Note: the PDK is modified. The flow below ran on IHP SG13G2 with a modified .lib file, in which the cells' delays, pin capacitances and power were randomly rescaled. The results are therefore not those of the original IHP SG13G2. The other PDK files (.lef, .gds, wire RC) are unchanged.

## config.mk

```make
export PLATFORM = ihp-sg13g2
export DESIGN_NAME = shift_seq_ctrl
export DESIGN_NICKNAME = d
export VERILOG_FILES = /design/src/rtl/shift_seq_ctrl.sv
export SDC_FILE = /design/constraint.sdc
export NUM_CORES = 1
export LEC_CHECK = 0
export ABC_CLOCK_PERIOD_IN_PS = 3000
export BUFFER_PORTS_ARGS = -buffer_cell sg13g2_buf_1
export CORE_UTILIZATION = 45
export DETAILED_ROUTE_END_ITERATION = 8
export GPL_TIMING_DRIVEN = 0
export LIB_FILES = /design/modified/sg13g2_stdcell_typ_1p20V_25C.lib
export PLACE_DENSITY = 0.8
export SLEW_MARGIN = 20
export SYNTH_ARGS = -nofsm -noshare
export SYNTH_HDL_FRONTEND = slang
export SYNTH_SLANG_ARGS = --single-unit
```

## constraint.sdc

```tcl
create_clock -name clk -period 3 [get_ports clk]
set_input_delay 0.6 -clock clk [delete_from_list [all_inputs] [get_ports clk]]
set_output_delay 0.6 -clock clk [all_outputs]
set_load 0.05 [all_outputs]
```

## src/rtl/shift_seq_ctrl.sv

```systemverilog
// shift_seq_ctrl: multi-cycle arithmetic shifter with valid/ready handshakes.
// Performs one 1-bit arithmetic shift per enabled cycle (ASR or ASL). ASL tracks
// signed overflow as a sticky flag for the whole operation.
//
// Optional feature: define SHIFT_ROTATE_EN to add in_rot, which turns each step
// into a rotate in the in_rl direction (overflow stays 0).
//
// Ports:
//   clk        clock, rising edge
//   rst        asynchronous active-high reset
//   ce         clock enable for shift steps only
//   in_valid   request valid
//   in_ready   request accepted (IDLE only)
//   in_data    operand
//   in_amt     shift amount, 0..WIDTH-1
//   in_rl      1 = arithmetic right, 0 = arithmetic left
//   in_rot     (SHIFT_ROTATE_EN only) 1 = rotate instead of shift
//   out_valid  result valid (HOLD)
//   out_ready  consumer accepts result
//   out_data   result, 0 when out_valid=0
//   out_ovf    ASL signed overflow, 0 when out_valid=0
//   busy       operation in flight (SHIFT or HOLD)
module shift_seq_ctrl #(
   parameter int WIDTH = 8,
   parameter int CNTW  = $clog2(WIDTH)
) (
   input  logic             clk,
   input  logic             rst,
   input  logic             ce,
   input  logic             in_valid,
   output logic             in_ready,
   input  logic [WIDTH-1:0] in_data,
   input  logic [CNTW-1:0]  in_amt,
   input  logic             in_rl,
`ifdef SHIFT_ROTATE_EN
   input  logic             in_rot,
`endif
   output logic             out_valid,
   input  logic             out_ready,
   output logic [WIDTH-1:0] out_data,
   output logic             out_ovf,
   output logic             busy
);

   typedef enum logic [1:0] {StIdle, StShift, StHold} state_e;

   state_e           state_q, state_d;
   logic [WIDTH-1:0] data_q, data_d;
   logic [CNTW-1:0]  cnt_q, cnt_d;
   logic             rl_q, rl_d;
   logic             ovf_q, ovf_d;
`ifdef SHIFT_ROTATE_EN
   logic             rot_q, rot_d;
`endif

   logic [WIDTH-1:0] ash_data, step_data;
   logic             ash_ovf, step_ovf;

   // One-bit step of the held operand
   always_comb begin
      ash_data = rl_q ? {data_q[WIDTH-1], data_q[WIDTH-1:1]} : {data_q[WIDTH-2:0], 1'b0};
      // Left step overflows when the two top bits differ before the shift
      ash_ovf  = ~rl_q & (data_q[WIDTH-1] ^ data_q[WIDTH-2]);
`ifdef SHIFT_ROTATE_EN
      if (rot_q) begin
         step_data = rl_q ? {data_q[0], data_q[WIDTH-1:1]} : {data_q[WIDTH-2:0], data_q[WIDTH-1]};
         step_ovf  = 1'b0;
      end else begin
         step_data = ash_data;
         step_ovf  = ash_ovf;
      end
`else
      step_data = ash_data;
      step_ovf  = ash_ovf;
`endif
   end

   always_comb begin
      state_d = state_q;
      data_d  = data_q;
      cnt_d   = cnt_q;
      rl_d    = rl_q;
      ovf_d   = ovf_q;
`ifdef SHIFT_ROTATE_EN
      rot_d   = rot_q;
`endif
      case (state_q)
         StIdle: begin
            if (in_valid) begin
               data_d  = in_data;
               cnt_d   = in_amt;
               rl_d    = in_rl;
               ovf_d   = 1'b0;
`ifdef SHIFT_ROTATE_EN
               rot_d   = in_rot;
`endif
               state_d = (in_amt != '0) ? StShift : StHold;
            end
         end
         StShift: begin
            if (ce) begin
               data_d = step_data;
               ovf_d  = ovf_q | step_ovf;
               cnt_d  = cnt_q - CNTW'(1);
               if (cnt_q == CNTW'(1)) state_d = StHold;
            end
         end
         StHold: begin
            if (out_ready) state_d = StIdle;
         end
         default: state_d = StIdle;
      endcase
   end

   always_ff @(posedge clk or posedge rst) begin
      if (rst) begin
         state_q <= StIdle;
         data_q  <= '0;
         cnt_q   <= '0;
         rl_q    <= 1'b0;
         ovf_q   <= 1'b0;
`ifdef SHIFT_ROTATE_EN
         rot_q   <= 1'b0;
`endif
      end else begin
         state_q <= state_d;
         data_q  <= data_d;
         cnt_q   <= cnt_d;
         rl_q    <= rl_d;
         ovf_q   <= ovf_d;
`ifdef SHIFT_ROTATE_EN
         rot_q   <= rot_d;
`endif
      end
   end

   // in_ready is gated by rst so it reads 0 for the whole reset window
   always_comb begin
      in_ready  = (state_q == StIdle) & ~rst;
      out_valid = (state_q == StHold);
      out_data  = out_valid ? data_q : '0;
      out_ovf   = out_valid & ovf_q;
      busy      = (state_q == StShift) | (state_q == StHold);
   end

endmodule

```

## ihp-sg13g2_excerpts/config.mk

```make
# Excerpt of ihp-sg13g2/config.mk
# The design's config.mk overrides what is set with ?=.
export DONT_USE_CELLS += \
sg13g2_lgcp_1 \
sg13g2_sighold \
sg13g2_slgcp_1 \
sg13g2_dfrbp_2
export IO_PLACER_V ?= Metal2
export IO_PLACER_H ?= Metal3
export MIN_ROUTING_LAYER    ?= Metal2
export MAX_ROUTING_LAYER    ?= Metal5
```

## ihp-sg13g2_excerpts/tech.lef

```lef
# Excerpt of ihp-sg13g2/lef/sg13g2_tech.lef
LAYER Metal1
  TYPE ROUTING ;
  DIRECTION HORIZONTAL ;
  PITCH 0.42 ;
  WIDTH 0.16 ;
END Metal1
LAYER Metal2
  TYPE ROUTING ;
  DIRECTION VERTICAL ;
  PITCH 0.48 ;
  WIDTH 0.20 ;
END Metal2
LAYER Metal3
  TYPE ROUTING ;
  DIRECTION HORIZONTAL ;
  PITCH 0.42 ;
  WIDTH 0.20 ;
END Metal3
LAYER Metal4
  TYPE ROUTING ;
  DIRECTION VERTICAL ;
  PITCH 0.48 ;
  WIDTH 0.20 ;
END Metal4
LAYER Metal5
  TYPE ROUTING ;
  DIRECTION HORIZONTAL ;
  PITCH 0.42 ;
  WIDTH 0.20 ;
END Metal5
# Excerpt of ihp-sg13g2/lef/sg13g2_stdcell.lef
SITE CoreSite
  CLASS CORE ;
  SIZE 0.48 BY 3.78 ;
END CoreSite
```

## ihp-sg13g2_excerpts/setRC.tcl

```tcl
# Excerpt of ihp-sg13g2/setRC.tcl
# kohm/um and pF/um, for estimates until the routed wires are extracted.
set_layer_rc -layer Metal2 -resistance 2.53519E-03 -capacitance 1.69121E-04
set_layer_rc -layer Metal3 -resistance 1.54329E-03 -capacitance 1.82832E-04
set_layer_rc -layer Metal4 -resistance 6.31424E-04 -capacitance 1.66454E-04
set_layer_rc -layer Metal5 -resistance 6.84051E-04 -capacitance 8.57431E-05
set_wire_rc -signal -resistance 2.07259E-03 -capacitance 1.73072E-04
set_wire_rc -clock -resistance 2.48603E-03 -capacitance 1.44812E-04
```

## ihp-sg13g2_excerpts/modified/cells.lib

```liberty
/* modified .lib: these are not the original PDK's values */
/* Excerpt of the modified library that the flow read. It holds, for a selection of cell families,
   the type with the most total area after synthesis of run 1. Some cells of the worst setup path
   after layout of run 1 are included. Some of that path's arcs have their delay table, with only
   the index points near the path's slews and loads. Further tables are examples, with their first
   few index points only. Other cells, attributes and tables are omitted. */
/* /design/modified/sg13g2_stdcell_typ_1p20V_25C.lib (modified) */
library (sg13g2_stdcell_typ_1p20V_25C) {
  delay_model : table_lookup;
  capacitive_load_unit (1,pf);
  leakage_power_unit : "1pW";
  time_unit : "1ns";
  voltage_unit : "1V";
  nom_voltage : 1.2;
  power_lut_template (POWER_7x7ds1) {
    variable_1 : input_transition_time;
    variable_2 : total_output_net_capacitance;
  }
  lu_table_template (TIMING_DELAY_7x7ds1) {
    variable_1 : input_net_transition;
    variable_2 : total_output_net_capacitance;
  }
  power_lut_template (passive_POWER_7x1ds1) {
    variable_1 : input_transition_time;
  }
  cell (sg13g2_a21oi_1) {
    area : 9.072;
    cell_leakage_power : 160.268;
    pin (Y) {
      direction : "output";
      function : "!((A1*A2)+B1)";
      timing () {
        related_pin : "A1";
        timing_sense : negative_unate;
        timing_type : combinational;
        cell_rise (TIMING_DELAY_7x7ds1) {
          index_1 ("0.0186, 0.0966, 0.174");
          index_2 ("0.001, 0.0234");
          values ( \
            "0.0830311, 0.316304", \
            "0.128587, 0.373757", \
            "0.153524, 0.42206" \
          );
        }
      }
    }
    pin (A1) {
      direction : "input";
      capacitance : 0.00313448;
    }
    pin (A2) {
      direction : "input";
      capacitance : 0.00317147;
    }
    pin (B1) {
      direction : "input";
      capacitance : 0.00299342;
    }
  }
  cell (sg13g2_and2_1) {
    area : 9.072;
    cell_leakage_power : 107.336;
    pin (X) {
      direction : "output";
      function : "(A*B)";
      timing () {
        related_pin : "A";
        timing_sense : positive_unate;
        timing_type : combinational;
        cell_rise (TIMING_DELAY_7x7ds1) {
          index_1 ("0.0186, 0.0966, 0.174");
          index_2 ("0.001, 0.0234");
          values ( \
            "0.0835348, 0.170203", \
            "0.124094, 0.211989", \
            "0.15071, 0.239646" \
          );
        }
      }
    }
    pin (A) {
      direction : "input";
      capacitance : 0.00203405;
    }
    pin (B) {
      direction : "input";
      capacitance : 0.0020289;
    }
  }
  cell (sg13g2_buf_8) {
    area : 23.5872;
    cell_leakage_power : 512.591;
    pin (X) {
      direction : "output";
      function : "A";
      timing () {
        related_pin : "A";
        timing_sense : positive_unate;
        timing_type : combinational;
        cell_rise (TIMING_DELAY_7x7ds1) {
          index_1 ("0.0186, 0.0966");
          index_2 ("0.001, 0.1872");
          values ( \
            "0.0910688, 0.209799", \
            "0.152696, 0.273343" \
          );
        }
      }
    }
    pin (A) {
      direction : "input";
      capacitance : 0.00728091;
    }
  }
  cell (sg13g2_dfrbpq_1) {
    area : 48.9888;
    cell_leakage_power : 775.984;
    pin (Q) {
      direction : "output";
      function : "IQ";
      timing () {
        related_pin : "CLK";
        timing_sense : non_unate;
        timing_type : rising_edge;
        cell_rise (TIMING_DELAY_7x7ds1) {
          index_1 ("0.0186, 0.0966");
          index_2 ("0.001, 0.0234");
          values ( \
            "0.256352, 0.363352", \
            "0.317968, 0.425911" \
          );
        }
      }
    }
    pin (CLK) {
      direction : "input";
      capacitance : 0.00285277;
      internal_power () {
        rise_power (passive_POWER_7x1ds1) {
          index_1 ("0.0186, 0.0966");
          values ( \
            "0.0104945, 0.0101275" \
          );
        }
      }
    }
    pin (D) {
      direction : "input";
      capacitance : 0.00146221;
    }
    pin (RESET_B) {
      direction : "input";
      capacitance : 0.00523926;
    }
    ff (IQ,IQN) {
      clear : "RESET_B'";
      clocked_on : "CLK";
      next_state : "D";
    }
  }
  cell (sg13g2_inv_1) {
    area : 5.4432;
    cell_leakage_power : 79.384;
    pin (Y) {
      direction : "output";
      function : "!(A)";
      timing () {
        related_pin : "A";
        timing_sense : negative_unate;
        timing_type : combinational;
        cell_rise (TIMING_DELAY_7x7ds1) {
          index_1 ("0.0186, 0.0966");
          index_2 ("0.001, 0.0234, 0.039");
          values ( \
            "0.0289962, 0.119705, 0.180673", \
            "0.0561651, 0.179604, 0.243002" \
          );
        }
      }
    }
    pin (A) {
      direction : "input";
      capacitance : 0.00249468;
    }
  }
  cell (sg13g2_mux2_1) {
    area : 18.144;
    cell_leakage_power : 253.729;
    pin (X) {
      direction : "output";
      function : "(!S*A0)+(S*A1)";
      timing () {
        related_pin : "A0";
        timing_sense : positive_unate;
        timing_type : combinational;
        cell_rise (TIMING_DELAY_7x7ds1) {
          index_1 ("0.0186, 0.0966");
          index_2 ("0.001, 0.0234");
          values ( \
            "0.130641, 0.247419", \
            "0.189366, 0.306694" \
          );
        }
      }
    }
    pin (A0) {
      direction : "input";
      capacitance : 0.00289177;
    }
    pin (A1) {
      direction : "input";
      capacitance : 0.00299999;
    }
    pin (S) {
      direction : "input";
      capacitance : 0.00525232;
    }
  }
  cell (sg13g2_nand2_1) {
    area : 7.2576;
    cell_leakage_power : 106.432;
    pin (Y) {
      direction : "output";
      function : "!(A*B)";
      timing () {
        related_pin : "A";
        timing_sense : negative_unate;
        timing_type : combinational;
        cell_rise (TIMING_DELAY_7x7ds1) {
          index_1 ("0.0186, 0.0966");
          index_2 ("0.001, 0.0234");
          values ( \
            "0.0281703, 0.107707", \
            "0.0541949, 0.160596" \
          );
        }
      }
      internal_power () {
        related_pin : "B";
        rise_power (POWER_7x7ds1) {
          index_1 ("0.0186, 0.0966, 0.174");
          index_2 ("0.001, 0.0234, 0.039");
          values ( \
            "0.00239769, 0.00257904, 0.0025487", \
            "0.00221017, 0.00241171, 0.0024181", \
            "0.00235317, 0.00233591, 0.00238152" \
          );
        }
      }
    }
    pin (A) {
      direction : "input";
      capacitance : 0.00265506;
    }
    pin (B) {
      direction : "input";
      capacitance : 0.00273987;
    }
  }
  cell (sg13g2_nor2b_2) {
    area : 12.7008;
    pin (Y) {
      direction : "output";
      function : "!(A+!B_N)";
      timing () {
        related_pin : "B_N";
        timing_sense : positive_unate;
        timing_type : combinational;
        cell_rise (TIMING_DELAY_7x7ds1) {
          index_1 ("0.0966, 0.174");
          index_2 ("0.001, 0.0468, 0.078");
          values ( \
            "0.132906, 0.287425, 0.390119", \
            "0.161686, 0.317109, 0.419764" \
          );
        }
      }
    }
    pin (A) {
      direction : "input";
      capacitance : 0.00510449;
    }
    pin (B_N) {
      direction : "input";
      capacitance : 0.00241242;
    }
  }
  cell (sg13g2_nor3_1) {
    area : 9.072;
    cell_leakage_power : 90.3299;
    pin (Y) {
      direction : "output";
      function : "!(A+B+C)";
    }
    pin (A) {
      direction : "input";
      capacitance : 0.00270988;
    }
    pin (B) {
      direction : "input";
      capacitance : 0.00272003;
    }
    pin (C) {
      direction : "input";
      capacitance : 0.00260888;
    }
  }
  cell (sg13g2_o21ai_1) {
    area : 9.072;
    cell_leakage_power : 100.046;
    pin (Y) {
      direction : "output";
      function : "!((A1+A2)*B1)";
      timing () {
        related_pin : "A1";
        timing_sense : negative_unate;
        timing_type : combinational;
        cell_rise (TIMING_DELAY_7x7ds1) {
          index_1 ("0.0186, 0.0966, 0.174");
          index_2 ("0.001, 0.0234, 0.039");
          values ( \
            "0.0701836, 0.234808, 0.347533", \
            "0.100116, 0.268834, 0.381856", \
            "0.119578, 0.297953, 0.411389" \
          );
        }
      }
      internal_power () {
        related_pin : "B1";
        rise_power (POWER_7x7ds1) {
          index_1 ("0.0186, 0.0966");
          index_2 ("0.001, 0.0234, 0.039");
          values ( \
            "0.00200232, 0.00260952, 0.00260051", \
            "0.00182099, 0.00233046, 0.00237654" \
          );
        }
      }
    }
    pin (A1) {
      direction : "input";
      capacitance : 0.00293325;
    }
    pin (A2) {
      direction : "input";
      capacitance : 0.00290632;
    }
    pin (B1) {
      direction : "input";
      capacitance : 0.00279238;
    }
  }
  cell (sg13g2_or2_1) {
    area : 9.072;
    pin (X) {
      direction : "output";
      function : "(A+B)";
      timing () {
        related_pin : "A";
        timing_sense : positive_unate;
        timing_type : combinational;
        cell_rise (TIMING_DELAY_7x7ds1) {
          index_1 ("0.0186, 0.0966, 0.174, 0.3294");
          index_2 ("0.001, 0.0234");
          values ( \
            "0.102587, 0.222661", \
            "0.170225, 0.291251", \
            "0.213845, 0.336452", \
            "0.276982, 0.403041" \
          );
        }
      }
    }
    pin (A) {
      direction : "input";
      capacitance : 0.00224656;
    }
    pin (B) {
      direction : "input";
      capacitance : 0.00209038;
    }
  }
  cell (sg13g2_or3_1) {
    area : 12.7008;
    cell_leakage_power : 165.815;
    pin (X) {
      direction : "output";
      function : "(A+B+C)";
    }
    pin (A) {
      direction : "input";
      capacitance : 0.00236075;
    }
    pin (B) {
      direction : "input";
      capacitance : 0.00230014;
    }
    pin (C) {
      direction : "input";
      capacitance : 0.0021868;
    }
  }
  cell (sg13g2_xnor2_1) {
    area : 14.5152;
    cell_leakage_power : 153.866;
    pin (Y) {
      direction : "output";
      function : "!(A^B)";
      timing () {
        related_pin : "A";
        timing_sense : non_unate;
        timing_type : combinational;
        cell_rise (TIMING_DELAY_7x7ds1) {
          index_1 ("0.0186, 0.0966, 0.174");
          index_2 ("0.001, 0.0234, 0.039");
          values ( \
            "0.0777864, 0.266573, 0.395176", \
            "0.117171, 0.312574, 0.441697", \
            "0.141637, 0.352305, 0.482543" \
          );
        }
      }
    }
    pin (A) {
      direction : "input";
      capacitance : 0.00449743;
    }
    pin (B) {
      direction : "input";
      capacitance : 0.00407065;
    }
  }
}
```

# results with the modified .lib
Word level (Yosys, flattened, before mapping):

Cells that the tools add are included.

* word-level logic and storage cells: 47
* output and inout port bits: 12
* input bits: 17
* bits in registers: 15

* mux-type cells: 17
* bitwise operators: 8
* reductions and logical operators: 7
* equal/unequal tests: 8
* add/subtract/negate cells: 1

Operators by type and width (number)
* $mux 8: 4
* $pmux 8 s2: 1
* $mux 2: 5
* $ne 2x2->1 const B: 4
* $reduce_and 4->1: 2
* $mux 3: 2
* $pmux 2 s3: 1
* $pmux 3 s2: 1
* $and 1x1->1: 3
* $eq 3x1->1 const B: 1
* $reduce_and 3->1: 1
* $reduce_bool 3->1: 1
* $sub 3x1->3 const B: 1
* $eq 2x1->1 const B: 1
* $eq 2x2->1 const B: 1
* $logic_not 2->1: 1
* $mux 1: 2
* $ne 2x1->1 const B: 1
* $not 1->1: 2
* $or 1x1->1: 2
* $pmux 1 s2: 1
* $reduce_and 2->1: 1
* $reduce_bool 2->1: 1
* $xor 1x1->1: 1

Logic depth before layout (Yosys ltp):

Gate-level depths: netlist of run 1.

* depth after elaboration: 5
* gate-level depth with buffers: 7

Worst setup path before layout of run 1:

No wires, ideal clock.

* path type: register to output
* start point: register state_q[1]
* end point: output out_data[0]
* arrival time: 1.372 ns
* cell stages (with the launch flop): 5
* slack: 1.028 ns
* buffers on the path: 2
* cell sequence: dfrbpq_1 buf_8 nor2b_1 buf_1 and2_1

* longest elaborated chain between the ends: 2

Ends and longest elaborated chain
* start: declaration: line 47 `state_e state_q, state_d;`
* start signal: assignment: line 117 `state_q <= StIdle;`
* start signal: assignment: line 126 `state_q <= state_d;`
* $eq 2x2->1: line 140 `out_valid = (state_q == StHold);`
* named net out_valid: line 38 `output logic out_valid,`
* $mux 8: line 141 `out_data = out_valid ? data_q : '0;`
* end: declaration: line 40 `output logic [WIDTH-1:0] out_data,`

The timed path passes the listed nets, and every way through them passes these cells.

Final worst setup path of run 1:

* start point: register state_q[0]
* end point: output busy

* longest elaborated chain between the ends: 2

Ends and longest elaborated chain
* $eq 2x1->1 / $eq 2x2->1 (equally long branches): line 143 `busy = (state_q == StShift) | (state_q == StHold);`
* $or 1x1->1 (*): line 143
* end: declaration: line 42 `output logic busy`

Mark *: on every way between the ends. The rest lies on a longest branch, timed or not.

Use of the excerpt's cells after synthesis of run 1:

Instances and area
* dfrbpq_1: number 15, area 734.8 µm²
* o21ai_1: number 19, area 172.4 µm²
* nand2_1: number 16, area 116.1 µm²
* and2_1: number 10, area 90.7 µm²
* a21oi_1: number 8, area 72.6 µm²
* buf_8: number 3, area 70.8 µm²
* mux2_1: number 2, area 36.3 µm²
* nor3_1: number 4, area 36.3 µm²
* inv_1: number 4, area 21.8 µm²
* xnor2_1: number 1, area 14.5 µm²
* nor2b_2: number 1, area 12.7 µm²
* or3_1: number 1, area 12.7 µm²
* or2_1: number 1, area 9.1 µm²
* types not in the excerpt (11): number 36, area 342.9 µm²
* all cells: number 121, area 1743.6 µm²

Worst setup path after layout of run 1, arc by arc:

Extracted parasitics: loads include the wires, and delays are computed at the effective capacitance, not at the whole load.

* path type: register to output
* launch clock arrival: 0.3167 ns

Arc by arc
* dfrbpq_1: pins CLK -> Q, edges rise -> rise, input wire delay 0.0000 ns, input slew 0.0816 ns, fanout 2, load 0.0116 pF, arc delay 0.3571 ns
* buf_8: pins A -> X, edges rise -> rise, input wire delay 0.0001 ns, input slew 0.0921 ns, fanout 3, load 0.0137 pF, arc delay 0.1574 ns
* buf_2: pins A -> X, edges rise -> rise, input wire delay 0.0002 ns, input slew 0.0388 ns, fanout 8, load 0.0373 pF, arc delay 0.1976 ns
* nor2b_2: pins B_N -> Y, edges rise -> rise, input wire delay 0.0006 ns, input slew 0.1384 ns, fanout 3, load 0.0171 pF, arc delay 0.2030 ns
* buf_2: pins A -> X, edges rise -> rise, input wire delay 0.0001 ns, input slew 0.1248 ns, fanout 3, load 0.0129 pF, arc delay 0.1971 ns
* buf_2: pins A -> X, edges rise -> rise, input wire delay 0.0001 ns, input slew 0.0662 ns, fanout 8, load 0.0418 pF, arc delay 0.2314 ns
* or2_1: pins A -> X, edges rise -> rise, input wire delay 0.0002 ns, input slew 0.1535 ns, fanout 1, load 0.0029 pF, arc delay 0.2127 ns
* buf_2: pins A -> X, edges rise -> rise, input wire delay 0.0000 ns, input slew 0.0497 ns, fanout 1, load 0.0528 pF, arc delay 0.2440 ns

* arrival time: 2.1190 ns
* required time: 2.4000 ns
* slack: 0.2810 ns

# results with the modified .lib
==> impl_metrics.yaml, run 1 <==
sta:
  drv_fanout: 0
  fin_crit_sh: 0.906
  drv_slew: 0
  setup_viol: 0
  finClkSkew_ns: 0.0162
  fmax_mhz: 368
  min_period_ns: 2.72
  relSlewSlack: 0.857
  hold_violations: 0
  tightest_slew_ns: 0.360
  final.setup.tns_ns: 0
  rsz0062_at_grt: "no"
power_and_ir_drop:
  design_power_total_mw: 0.908
  p_per_area_mw_per_mm2: 435
  p_switching_mw: 0.278
  leakage_nw: 97.5
  pwr-share-seq: 0.456
  comb_power_share: 0.434
  vdd_drop_max_mv: 3.79
  internal_power_mw: 0.630
  p_sw_frac: 0.306
  clkPwrFrac: 0.110
clock_network:
  cts_tree: "built"
  holdBufCountCts: 0
  cts-root-buf: "buf_2"
  cts_buffer_depth: 2
  cts_made_buffers: 5
  clock_latency_ns: 0.33
  htree_levels: 2
  cts_sinks: 15
  clk_pin_slew_ns: 0.08
floorplan:
  start_util: 0.466
  die_h_um: 97.2
  die_w_um: 97.2
  num_rows: 16
  io_pins: 29
  taps: 0
  core_area_mm2: 0.00374
  fp.dieArea_mm2: 0.00946
critical_path:
  required_ns: 2.40
  worst_setup_path_start_kind: "flip-flop"
  crit_top_cell: "buf_2"
  critical_path.max_fanout: 8
  cp_top_family: "buffers and inverters"
  crit_type: "reg2out"
  critical_path.cell_chain: "buf_8 > buf_2 > nor2b_2 > buf_2 > buf_2 > or2_1 > buf_2"
  crit_arrival_ns: 2.12
  slowest_stage: "dfrbpq_1"
  cp-end-kind: "output port"
  cpPeakStageDelay_ns: 0.36
  critPathBufInv: 5
logic_synthesis:
  synthCells: 121
  synthDominantCellAreaShare: 0.421
  yosysMostFrequentCell: "o21ai_1"
  synthFlopType: "dfrbpq_1"
  ys_ff_latch: 15
  netlist_area_mm2: 0.00174
  synth.distinct_cells: 24
  syn_nets: 138
  ys_warn_count: 1
  postSynthAreaPerCell_um2: 14.4
  ys_seq_area_frac: 0.421
  synthTopCellsByCount: "o21ai_1 (19), nand2_1 (16), dfrbpq_1 (15)"
  synth_top_cell_by_area: "dfrbpq_1"
  yosys-top-cells-area: "dfrbpq_1 (42%), o21ai_1 (9.9%), nand2_1 (6.7%)"
global_routing:
  grt_pass1_vias: 945
  grt_max_degree: 9
  grt_util_all_layers: 0.0555
  antenna_found_initial: 0
  overflow: 0
  grt_pass1_wl_um: 5630
drt:
  wl_um: 3480
  drc: 0
  ant_nets: 0
  drt_iter0_markers: 53
  viasPerCell: 5.51
  avgRoutedWirePerCell_um: 21.1
  vias: 909
  dr.pass1.iters: 4
layout:
  fin_util: 0.557
  final_area_mm2: 0.00208
  fin_nets: 183
  drive_gt1_frac: 0.115
  synthToLayoutAreaGrowth_pct: 19.6
  diodes: 0
status:
  status: "finished, final reports clean"
place:
  dp_hpwl_um: 2730
  gp_congestion: 0.463
  port-buffer-count: 28
  post_dp_cell_area_mm2: 0.00202
job:
  max-cap-violations: 0
min_path:
  hp-class: "reg2reg"
## area by class of cell
| type | instances | area, um2 |
|---|---|---|
| multi-input cells | 93 | 855 |
| flip-flops and latches | 15 | 735 |
| repair buffers | 38 | 281 |
| inverters | 4 | 21.8 |
| fillers | 229 | 1660 |
| plain buffers | 9 | 132 |
| clock buffers | 6 | 59.9 |
## worst min-delay path, delay by kind of cell (launching register included)
kind / cells / cell delay [ns]
AO/OA/AOI/OAI: 1 / 0.05
flip-flops: 1 / 0.35
AND/OR/NAND/NOR: 1 / 0.06
## per-layer routing
metal	global-route usage	wire, um	share of wire	vias up
Metal5	0	0	0	-
Metal4	0.00265	133	0.038	0
Metal3	0.0785	1360	0.39	20
Metal2	0.151	1980	0.57	386
Metal1	-	-	-	503
## placed cells by master, fill, tap and decap left out
| cell | n |
|---|---|
| nor2b_1 | 3 |
| xnor2_1 | 1 |
| buf_2 | 10 |
| or2_1 | 1 |
| nand2_2 | 1 |
| or3_1 | 1 |
| a21oi_2 | 1 |
| a22oi_1 | 1 |
| nor2_1 | 4 |
| buf_1 | 37 |
| buf_4 | 3 |
| nand3_1 | 9 |
| nand2_1 | 16 |
| mux2_1 | 2 |
| dfrbpq_1 | 15 |
| inv_1 | 4 |
| nand2b_1 | 9 |
| a21o_1 | 2 |
| o21ai_1 | 19 |
| nor2b_2 | 1 |
| and2_1 | 10 |
| nor3_1 | 4 |
| buf_8 | 3 |
| a21oi_1 | 8 |
## through the flow
step                      hold slack (ns)  std cells  worst slack [ns]
after floorplan                     0.432        121              1.03
after global placement              0.464        149             0.939
after detailed placement            0.471        159             0.351
after CTS                           0.514        165            0.0496
after global routing                0.536        165            0.0809
final                               0.508        165             0.281
## cells by family after synthesis
group,share of synthesized area
xor gates and xnor gates,0.00832
and+or+nand+nor,0.291
muxes,0.0208
buffers and inverters,0.0885
DFF,0.421
AOI/OAI and AO/OA,0.170
## power by group through the flow
stage	Sequential (mW)	Combinational (mW)	Clock, mW
floorplan	0.407	0.307	0
global placement	0.417	0.357	0
detailed placement	0.421	0.386	0
CTS	0.414	0.392	0.100
global route	0.422	0.439	0.109
finish	0.414	0.394	0.0997
## path summary, 6_finish.rpt
check                           start         to  slack [ns]  depth (start not counted)
min in group asynchronous         rst  data_q[7]        1.11                          3
hold / removal              data_q[5]  data_q[5]        0.51                          2
hold reg to reg             data_q[5]  data_q[5]        0.51                          2
setup reg to reg           state_q[0]   cnt_q[1]        0.94                          8
setup / recovery           state_q[0]       busy        0.28                          7
max in group asynchronous         rst  data_q[0]        1.82                          3
## repair_timing
action,CTS,global route
cloned,0,0
setup buffers,0,0
endpoints found under the hold margin,0,0
resized for setup,1,2
setup endpoints to repair,1,1
## state kept, by name (all words and copies together), names as in the netlist
signal	count
state_q	2
ovf_q	1
data_q	8
rl_q	1
cnt_q	3
No activity file was read; power rests on OpenSTA's default activity.
==> run 2: changes to the inputs <==
--- a/config.mk
+++ b/config.mk
@@ -5,13 +5,15 @@
 export SDC_FILE = /design/constraint.sdc
 export NUM_CORES = 1
 export LEC_CHECK = 0
+export ABC_AREA = 1
 export ABC_CLOCK_PERIOD_IN_PS = 3000
 export BUFFER_PORTS_ARGS = -buffer_cell sg13g2_buf_1
+export CORE_MARGIN = 18
 export CORE_UTILIZATION = 45
 export DETAILED_ROUTE_END_ITERATION = 8
 export GPL_TIMING_DRIVEN = 0
 export LIB_FILES = /design/modified/sg13g2_stdcell_typ_1p20V_25C.lib
-export PLACE_DENSITY = 0.8
+export PLACE_DENSITY = 0.69
 export SLEW_MARGIN = 20
 export SYNTH_ARGS = -nofsm -noshare
 export SYNTH_HDL_FRONTEND = slang
# results with the modified .lib
==> impl_metrics.yaml, run 2 <==
status:
  status: "finished, final reports clean"
sta:
  drv_fanout: 0
  hold_violations: 0
  finClkSkew_ns: 0.00698
  fmax_mhz: 395
  fin_crit_sh: 0.844
  setup_slack_ns: 0.469
  setup_viol: 0
  final.setup.tns_ns: 0
  relSlewSlack: 0.841
  min_period_ns: 2.53
  tightest_slew_ns: 0.398
  drv_slew: 0
  rsz0062_at_grt: "no"
logic_synthesis:
  synthDominantCellAreaShare: 0.389
  synth_top_cell_by_area: "dfrbpq_1"
  syn_nets: 167
  yosys-top-cells-area: "dfrbpq_1 (39%), o21ai_1 (13%), nor2_1 (11%)"
  synth.distinct_cells: 21
  netlist_area_mm2: 0.00189
  synthCells: 150
  postSynthAreaPerCell_um2: 12.6
  ys_ff_latch: 15
  ys_seq_area_frac: 0.389
  synthFlopType: "dfrbpq_1"
  ys_warn_count: 1
  synthTopCellsByCount: "nor2_1 (28), o21ai_1 (28), nand2_1 (23)"
critical_path:
  rrSetupSlack_ns: 0.84
  crit_type: "reg2out"
  critical_path.max_fanout: 8
  crit_arrival_ns: 1.93
  required_ns: 2.40
  r2r_end: "cnt_q[1]"
  rr_startpoint: "state_q[0]"
  cp-end-kind: "output port"
  worst_r2r_path_depth: 9
  worst_setup_path_start_kind: "flip-flop"
floorplan:
  core_area_mm2: 0.00389
  num_rows: 16
  fp.dieArea_mm2: 0.0102
  io_pins: 29
  taps: 0
  start_util: 0.485
  die_h_um: 101
  die_w_um: 101
drt:
  dr.pass1.iters: 4
  vias: 1014
  ant_nets: 0
  viasPerCell: 5.28
  avgRoutedWirePerCell_um: 19.7
  drt_iter0_markers: 62
  drc: 0
  wl_um: 3780
power_and_ir_drop:
  vdd_drop_max_mv: 3.35
  leakage_nw: 99.4
  p_per_area_mw_per_mm2: 498
  design_power_total_mw: 1.10
job:
  max-cap-violations: 0
layout:
  drive_gt1_frac: 0.115
  largest_register_ffs: 8
  diodes: 0
  synthToLayoutAreaGrowth_pct: 17.0
  fin_nets: 210
  regMostFlops: "data_q"
  layout_commonest_cell: "buf_1"
  reg.largest.list: "data_q: 8 flops, cnt_q: 3 flops, state_q: 2 flops"
  fillers: 239
  layout_common_cells: "buf_1 (37), o21ai_1 (28), nor2_1 (28)"
  final_area_mm2: 0.00221
clock_network:
  clk_pin_slew_ns: 0.08
  holdBufCountCts: 0
  cts_setup_buffers: 0
  htree_levels: 2
  cts_tree: "built"
  cts_made_buffers: 5
  cts_resized: 0
  cts-root-buf: "buf_2"
  cts_sinks: 15
  clock_latency_ns: 0.32
  cts_buffer_depth: 2
min_path:
  hp-class: "reg2reg"
  min_to: "ovf_q"
  min_from: "ovf_q"
  min_path_cells: 2
global_routing:
  grt_pass1_wl_um: 6070
  grt_pass1_vias: 1026
  overflow: 0
  antenna_found_initial: 0
  grt_util_all_layers: 0.0568
  grt_max_degree: 9
place:
  dp_hpwl_um: 3090
  place_ws_ns: 0.669
  gp_congestion: 0.476
  port-buffer-count: 28
  post_dp_cell_area_mm2: 0.00215
[run 2: changes by cell type after synthesis, sizes merged, moves of 5 or more]
cell / change
a21oi: -7
inv: +20
nor2: +25
nand2b: -7
and2: -10
nand2: +12
buf: -5
nand3: -7
o21ai: +9
[run 2: routing by layer]
| metal | part of all wire | vias to the layer above | wire length [um] | global-route usage |
|---|---|---|---|---|
| Metal1 | - | 564 | - | - |
| Metal2 | 0.55 | 438 | 2070 | 0.142 |
| Metal3 | 0.44 | 12 | 1680 | 0.0915 |
| Metal4 | 0.0095 | 0 | 36 | 0 |
| Metal5 | 0 | - | 0 | 0 |
[run 2: logic make-up (layout without fill, tap and decap cells)]
family | Yosys count | count (layout) | synth area share
xor gates and xnor gates | 1 | 1 | 0.00769
buffers and inverters | 28 | 70 | 0.128
and+or+nand+nor | 76 | 76 | 0.331
DFF | 15 | 15 | 0.389
AOI/OAI and AO/OA | 30 | 30 | 0.144
[run 2: area by class of cell]
cell class | instances | area, um2 | area share
multi-input combinational | 107 | 911 | 0.412
buffer | 4 | 85.3 | 0.0386
timing repair buffer | 36 | 261 | 0.118
clock buffer | 6 | 59.9 | 0.0271
inverter | 24 | 156 | 0.0707
sequential | 15 | 735 | 0.333
[run 2: worst max path at each step]
stage                from     endpoint  cells after the start
2_1_floorplan  state_q[1]  out_data[0]                      4
3_3_place_gp   state_q[1]  out_data[0]                      5
3_5_place_dp     in_valid    data_q[0]                     10
4_1_cts        state_q[1]  out_data[2]                      6
5_1_grt        state_q[1]  out_data[0]                      6
6_report       state_q[1]  out_data[2]                      6
[run 2: critical path: stages, from the launching register on]
cell and delay (ns):
dfrbpq_1 0.47, inv_4 0.11, nor2_1 0.12, inv_1 0.13
buf_1 0.29, nor2_1 0.12, buf_1 0.38
[run 2: through the flow]
| stage | instances | utilization | hold slack [ns] |
|---|---|---|---|
| global placement | 178 | 0.537 | 0.446 |
| detailed placement | 186 | 0.552 | 0.463 |
| floorplan | 150 | - | 0.425 |
| CTS | 192 | 0.568 | 0.499 |
| global route | 192 | 0.568 | 0.537 |
| finish | 192 | 0.568 | 0.505 |
[run 2: power breakdown]
| part | internal [mW] | switching, mW |
|---|---|---|
| combinational | 0.243 | 0.322 |
| clock | 0.0542 | 0.0464 |
| sequential | 0.386 | 0.0477 |
